**src/rtl/ycc_rgb_mcu_stream.sv**
```systemverilog
// Gathers one Y/Cb/Cr MCU (three 8x8 blocks) and streams it as 64 RGB
// pixels in raster order using fixed-point JFIF conversion with clamping.
module ycc_rgb_mcu_stream (
    input  logic                  clock,
    input  logic                  reset,
    input  logic [1:0]            ch,
    input  logic                  valid_in,
    input  logic [7:0][7:0][7:0]  block_in,
    output logic                  in_ready,
    input  logic                  out_ready,
    output logic                  valid_out,
    output logic [7:0]            r,
    output logic [7:0]            g,
    output logic [7:0]            b,
    output logic [2:0]            row,
    output logic [2:0]            col,
    output logic                  mcu_done
);

    typedef enum logic {LOAD, STREAM} state_t;

    state_t               state;
    logic [2:0]           mask;
    logic [5:0]           p;
    logic [7:0][7:0][7:0] buf_y;
    logic [7:0][7:0][7:0] buf_cb;
    logic [7:0][7:0][7:0] buf_cr;

    logic                 accept;
    logic [2:0]           ch_bit;
    logic [2:0]           mask_nxt;
    logic                 fire;

    assign in_ready  = (state == LOAD);
    assign valid_out = (state == STREAM);
    assign row       = p[5:3];
    assign col       = p[2:0];
    assign accept    = in_ready && valid_in && (ch <= 2'd2);
    assign ch_bit    = 3'b001 << ch;
    assign mask_nxt  = mask | ch_bit;
    assign fire      = valid_out && out_ready;

    // Control FSM: collect channel mask, then walk the pixel index.
    always_ff @(posedge clock or posedge reset) begin
        if (reset) begin
            state    <= LOAD;
            mask     <= 3'b000;
            p        <= 6'd0;
            mcu_done <= 1'b0;
        end else begin
            mcu_done <= 1'b0;
            unique case (state)
                LOAD: begin
                    if (accept) begin
                        mask <= mask_nxt;
                        if (mask_nxt == 3'b111) begin
                            state <= STREAM;
                            p     <= 6'd0;
                        end
                    end
                end
                STREAM: begin
                    if (fire) begin
                        if (p == 6'd63) begin
                            state    <= LOAD;
                            mask     <= 3'b000;
                            p        <= 6'd0;
                            mcu_done <= 1'b1;
                        end else begin
                            p <= p + 6'd1;
                        end
                    end
                end
                default: state <= LOAD;
            endcase
        end
    end

    // Block buffers; contents are don't-care after reset.
    always_ff @(posedge clock) begin
        if (accept) begin
            case (ch)
                2'd0:    buf_y  <= block_in;
                2'd1:    buf_cb <= block_in;
                2'd2:    buf_cr <= block_in;
                default: ;
            endcase
        end
    end

    function automatic logic [7:0] sat(input logic signed [19:0] v);
        if (v < 0)
            return 8'd0;
        else if (v > 20'sd255)
            return 8'd255;
        else
            return v[7:0];
    endfunction

    logic [7:0]          y_s;
    logic [7:0]          cb_s;
    logic [7:0]          cr_s;
    logic signed [19:0]  y_w;
    logic signed [19:0]  d_b;
    logic signed [19:0]  d_r;
    logic signed [19:0]  r_raw;
    logic signed [19:0]  g_raw;
    logic signed [19:0]  b_raw;

    // Color conversion of the current pixel; zeroed when not streaming.
    always_comb begin
        y_s   = buf_y[row][col];
        cb_s  = buf_cb[row][col];
        cr_s  = buf_cr[row][col];
        y_w   = $signed({12'd0, y_s});
        d_b   = $signed({12'd0, cb_s}) - 20'sd128;
        d_r   = $signed({12'd0, cr_s}) - 20'sd128;
        r_raw = y_w + ((20'sd359 * d_r) >>> 8);
        g_raw = y_w + (((-20'sd88) * d_b - 20'sd183 * d_r) >>> 8);
        b_raw = y_w + ((20'sd454 * d_b) >>> 8);
        r     = 8'd0;
        g     = 8'd0;
        b     = 8'd0;
        if (valid_out) begin
            r = sat(r_raw);
            g = sat(g_raw);
            b = sat(b_raw);
        end
    end

endmodule

```
**config.mk**
```make
export PLATFORM = asap7
export DESIGN_NAME = ycc_rgb_mcu_stream
export DESIGN_NICKNAME = d
export VERILOG_FILES = /design/src/rtl/ycc_rgb_mcu_stream.sv
export SDC_FILE = /design/constraint.sdc
export NUM_CORES = 2
export LEC_CHECK = 0
export BUFFER_PORTS_ARGS = -buffer_cell BUFx2_ASAP7_75t_R
export CORE_ASPECT_RATIO = 0.6
export CORE_UTILIZATION = 35
export CORNER = BC
export CTS_BUF_LIST = BUFx8_ASAP7_75t_R BUFx16f_ASAP7_75t_R
export CTS_CLUSTER_SIZE = 8
export DETAILED_ROUTE_END_ITERATION = 8
export SYNTH_ARGS = -nofsm -noshare
export SYNTH_HDL_FRONTEND = slang
export SYNTH_SLANG_ARGS = --single-unit
```
**constraint.sdc**
```tcl
# times in ps, capacitances in fF
create_clock -name clock -period 880 [get_ports clock]
set_input_delay 44 -clock clock [delete_from_list [all_inputs] [get_ports clock]]
set_output_delay 44 -clock clock [all_outputs]
set_load 5 [all_outputs]
```
==> flow_metrics.env <==
export IMPL_cts_htree_levels=4
export IMPL_rrSetupSlack_ps=371
export IMPL_cpPeakStageDelay_ps=45
export IMPL_syn_inst=8871
export IMPL_grt_remaining_overflow=0
export IMPL_cts_sinks=1547
export IMPL_fin_util_pct=46.1
export IMPL_initial_core_util_pct=35.1
export IMPL_grt_pass1_wl_mm=52.2
export IMPL_maxCapViolCount=0
export IMPL_finalCritPeriodShare_pct=123
export IMPL_grt_usage_pct=12.6
export IMPL_endpoint="g[7]"
export IMPL_critPathLaunchType="flip-flop"
export IMPL_synth_main_ff_cell="DFFHQNx1"
export IMPL_slew_violations=57
export IMPL_ys_warn_count=1
export IMPL_critical_path_top_delay_family="compound AO/OA/AOI/OAI gates"
export IMPL_finalInstanceArea_um2=1450
export IMPL_yosysUniqueCellTypes=49
export IMPL_die_x_um=74.6
export IMPL_core_area_um2=3150
export IMPL_vias=96983
export IMPL_drt_m2_wl_mm=13.7
export IMPL_numCtsBuffers=219
export IMPL_drt_wl_total_mm=37.9
export IMPL_syn_area_um2=1110
export IMPL_top_layer="M6"
export IMPL_cp_end_kind="output pin"
export IMPL_rsz0062_at_grt="yes"
export IMPL_worst_pin_slew_ps=401
export IMPL_finalHoldViolCount=0
export IMPL_period_minus_slack_ps=1082
export IMPL_avgSynthCellArea_um2=0.125
export IMPL_finalWorstSetupSlack_ps=-202
export IMPL_numPortBuffers=550
export IMPL_dr_pass1_iters=4
export IMPL_critPathMaxFanout=37
export IMPL_die_h_um=45.6
export IMPL_synth_fa_ha_area_share_pct=1.67
export IMPL_cts_tree="done"
export IMPL_seq_area_frac_synth_pct=40.8
export IMPL_relSlewSlack_pct=-25.4
export IMPL_fmax_mhz=925
export IMPL_synthArstFlopShare_pct=0.711
export IMPL_clock_latency_ps=102
export IMPL_critPathLaunch="p[3]"
export IMPL_placed_area_um2=1170
export IMPL_path_buf_inv=10
export IMPL_gp_congestion=0.635
export IMPL_fin_skew_ps=17.0
export IMPL_rr_startpoint="valid_out"
export IMPL_drt_iter0_drc=2219
export IMPL_wl_m3_mm=17.2
export IMPL_reg2reg_depth=6
export IMPL_status="finished, violations left"
export IMPL_worst_setup_path_type="reg -> out"
export IMPL_drc_errors=0
export IMPL_crit_cells=38
export IMPL_crit_required_ps=836
export IMPL_drive_gt1_share_pct=45.8
export IMPL_clk_pin_slew_ps=9
export IMPL_min_delay_path_class="in -> reg"
export IMPL_r2r_end="buf_y[180]"
export IMPL_wl_m4_mm=5.85
export IMPL_dp_hpwl_mm=27.3
export IMPL_grt_pass1_vias=82630
export IMPL_setup_viol=24
export IMPL_synth_xor_area_share_pct=1.82
export IMPL_dieArea_um2=3400
export IMPL_ys_ff_latch=1547
export IMPL_synth_comb_area_leader="compound AO/OA/AOI/OAI gates"
export IMPL_row_count=161
export IMPL_violations="max-slew violations, negative setup slack"
export IMPL_fill_cells=15321
export IMPL_synth_compound_area_share_pct=25.3
export IMPL_synth_simple_gate_area_share_pct=23.0
export IMPL_num_nets_final=12930
export IMPL_grt_max_degree=125
export IMPL_final_antenna_net_count=0
export IMPL_vias_per_cell=7.55
export IMPL_area_growth_syn_to_layout_pct=31.2
export IMPL_antennaDiodeCount=0
export IMPL_cpMaxStageDelayCell="DFFASRHQNx1"
export IMPL_wl_per_cell_um=2.95
export IMPL_cts_root_buf="BUFx16f"
export IMPL_io_pins=551
export IMPL_clock_path_buffers=4
export IMPL_arrival_ps=1038
==> worst min path at each step <==
stage / from / end / slack, ps / cells past startpoint
finish: block_in[293] / buf_cb[293] / 2 / 5
global placement: mask[2] / mask[2] / 38 / 1
floorplan: mask[2] / mask[2] / 36 / 1
global route: block_in[293] / buf_cb[293] / -0.5 / 5
CTS: block_in[325] / buf_y[325] / -51 / 2
detailed placement: mask[2] / mask[2] / 38 / 1
==> worst reg2reg max path, delay by kind of cell, from the launching register on <==
family	cells	stage delay, ps
AOI/OAI and AO/OA	1	19
DFF	1	75
buffers and inverters	3	261
and+or+nand+nor	2	139
==> cells in the final DEF (no fill, tap or decap), types with 8 or more instances in the layout <==
cell type,Yosys,routed
BUFx3,37,487
AND4x1,19,14
BUFx6f,8,116
OA33x2,16,16
AO221x1,18,18
TIEHIx1,1,11
OR3x1,207,206
MAJx2,32,32
AOI22x1,13,13
AO32x1,18,17
OR2x2,86,86
AND2x2,415,411
AOI21x1,19,19
XNOR2x2,94,94
AO21x1,1835,1830
BUFx16f,0,226
AO33x2,13,13
AND3x1,81,76
OA211x2,619,619
NOR2x1,1389,1388
DFFHQNx1,1536,1536
AO22x1,11,10
OAI21x1,57,57
DFFASRHQNx1,11,11
BUFx4f,4,9
BUFx12f,0,21
FAx1,70,70
NAND2x1,626,623
BUFx2,637,3283
OA21x2,137,137
AOI211x1,32,32
AO222x2,8,8
OR4x1,36,36
OR5x1,13,13
XOR2x2,32,32
INVx1,690,690
INVx2,5,8
==> Yosys cell counts, types with 6 or more instances <==
| library cell | n | share of area, % |
|---|---|---|
| AND2x2 | 415 | 3.3 |
| AND3x1 | 81 | 0.64 |
| AND4x1 | 19 | 0.18 |
| AO21x1 | 1835 | 14 |
| AO221x1 | 18 | 0.24 |
| AO222x2 | 8 | 0.13 |
| AO22x1 | 11 | 0.13 |
| AO32x1 | 18 | 0.19 |
| AO33x2 | 13 | 0.17 |
| AOI211x1 | 32 | 0.51 |
| AOI21x1 | 19 | 0.20 |
| AOI22x1 | 13 | 0.17 |
| BUFx2 | 637 | 4.2 |
| BUFx3 | 37 | 0.29 |
| BUFx6f | 8 | 0.11 |
| DFFASRHQNx1 | 11 | 0.38 |
| DFFHQNx1 | 1536 | 40 |
| FAx1 | 70 | 1.3 |
| INVx1 | 690 | 2.7 |
| MAJx2 | 32 | 0.38 |
| NAND2x1 | 626 | 4.9 |
| NOR2x1 | 1389 | 11 |
| NOR3x1 | 6 | 0.087 |
| OA211x2 | 619 | 6.5 |
| OA21x2 | 137 | 1.3 |
| OA33x2 | 16 | 0.21 |
| OAI21x1 | 57 | 0.60 |
| OAI22x1 | 7 | 0.092 |
| OR2x2 | 86 | 0.68 |
| OR3x1 | 207 | 1.6 |
| OR4x1 | 36 | 0.33 |
| OR5x1 | 13 | 0.14 |
| XNOR2x2 | 94 | 1.4 |
| XOR2x2 | 32 | 0.46 |
==> cell type report <==
type	instances	area [µm²]	area share (%)
sequential	1547	452	31.1
tie	11	0.481	0.0331
multi-input combinational	5941	575	39.6
timing repair buffer	3926	308	21.2
clock buffer	222	71.2	4.90
clock inverter	13	2.19	0.150
inverter	696	30.9	2.12
tap	485	14.1	0.973
==> repair_timing <==
action / 4_1_cts / 5_1_grt
setup buffers: 30 / 24
hold buffers: 2014 / 736
setup endpoints to repair: 24 / 24
pin swaps: 46 / 42
hold endpoints to repair: 1557 / 660
gates resized for setup: 99 / 37
gates cloned: 1 / 3
==> cell families after synthesis <==
| family | count (synthesis) |
|---|---|
| flops | 1547 |
| compound gates | 2827 |
| fa+ha+maj | 102 |
| simple gates | 2886 |
| xor+xnor | 126 |
| other cells | 1 |
| buf+inv | 1382 |
==> layer usage <==
layer | track usage [%] | vias to the layer above
M1 | - | 36241
M2 | 29.2 | 52605
M3 | 23.2 | 7201
M4 | 6.11 | 908
M5 | 3.63 | 28
M6 | 0.414 | 0
M7 | 0 | -
==> stage by stage <==
step	hold WS, ps	setup slack [ps]	std cells	TNS (ps)
floorplan	36.4	-59.5	8881	-553
global placement	38.0	-102	9798	-1306
detailed placement	38.4	-109	9798	-1442
CTS	-51.5	-191	12077	-3656
global route	-0.517	-220	12841	-4220
finish	1.99	-202	12841	-3730
==> flip-flops by register name, summed over array words and instances (netlist names) <==
name	cells
p	6
buf_y	512
buf_cr	512
buf_cb	512
mask	3
mcu_done	1
valid_out	1
Power is not shown: default switching activity piles up to over one toggle a cycle in this logic, so the estimate is an artifact.
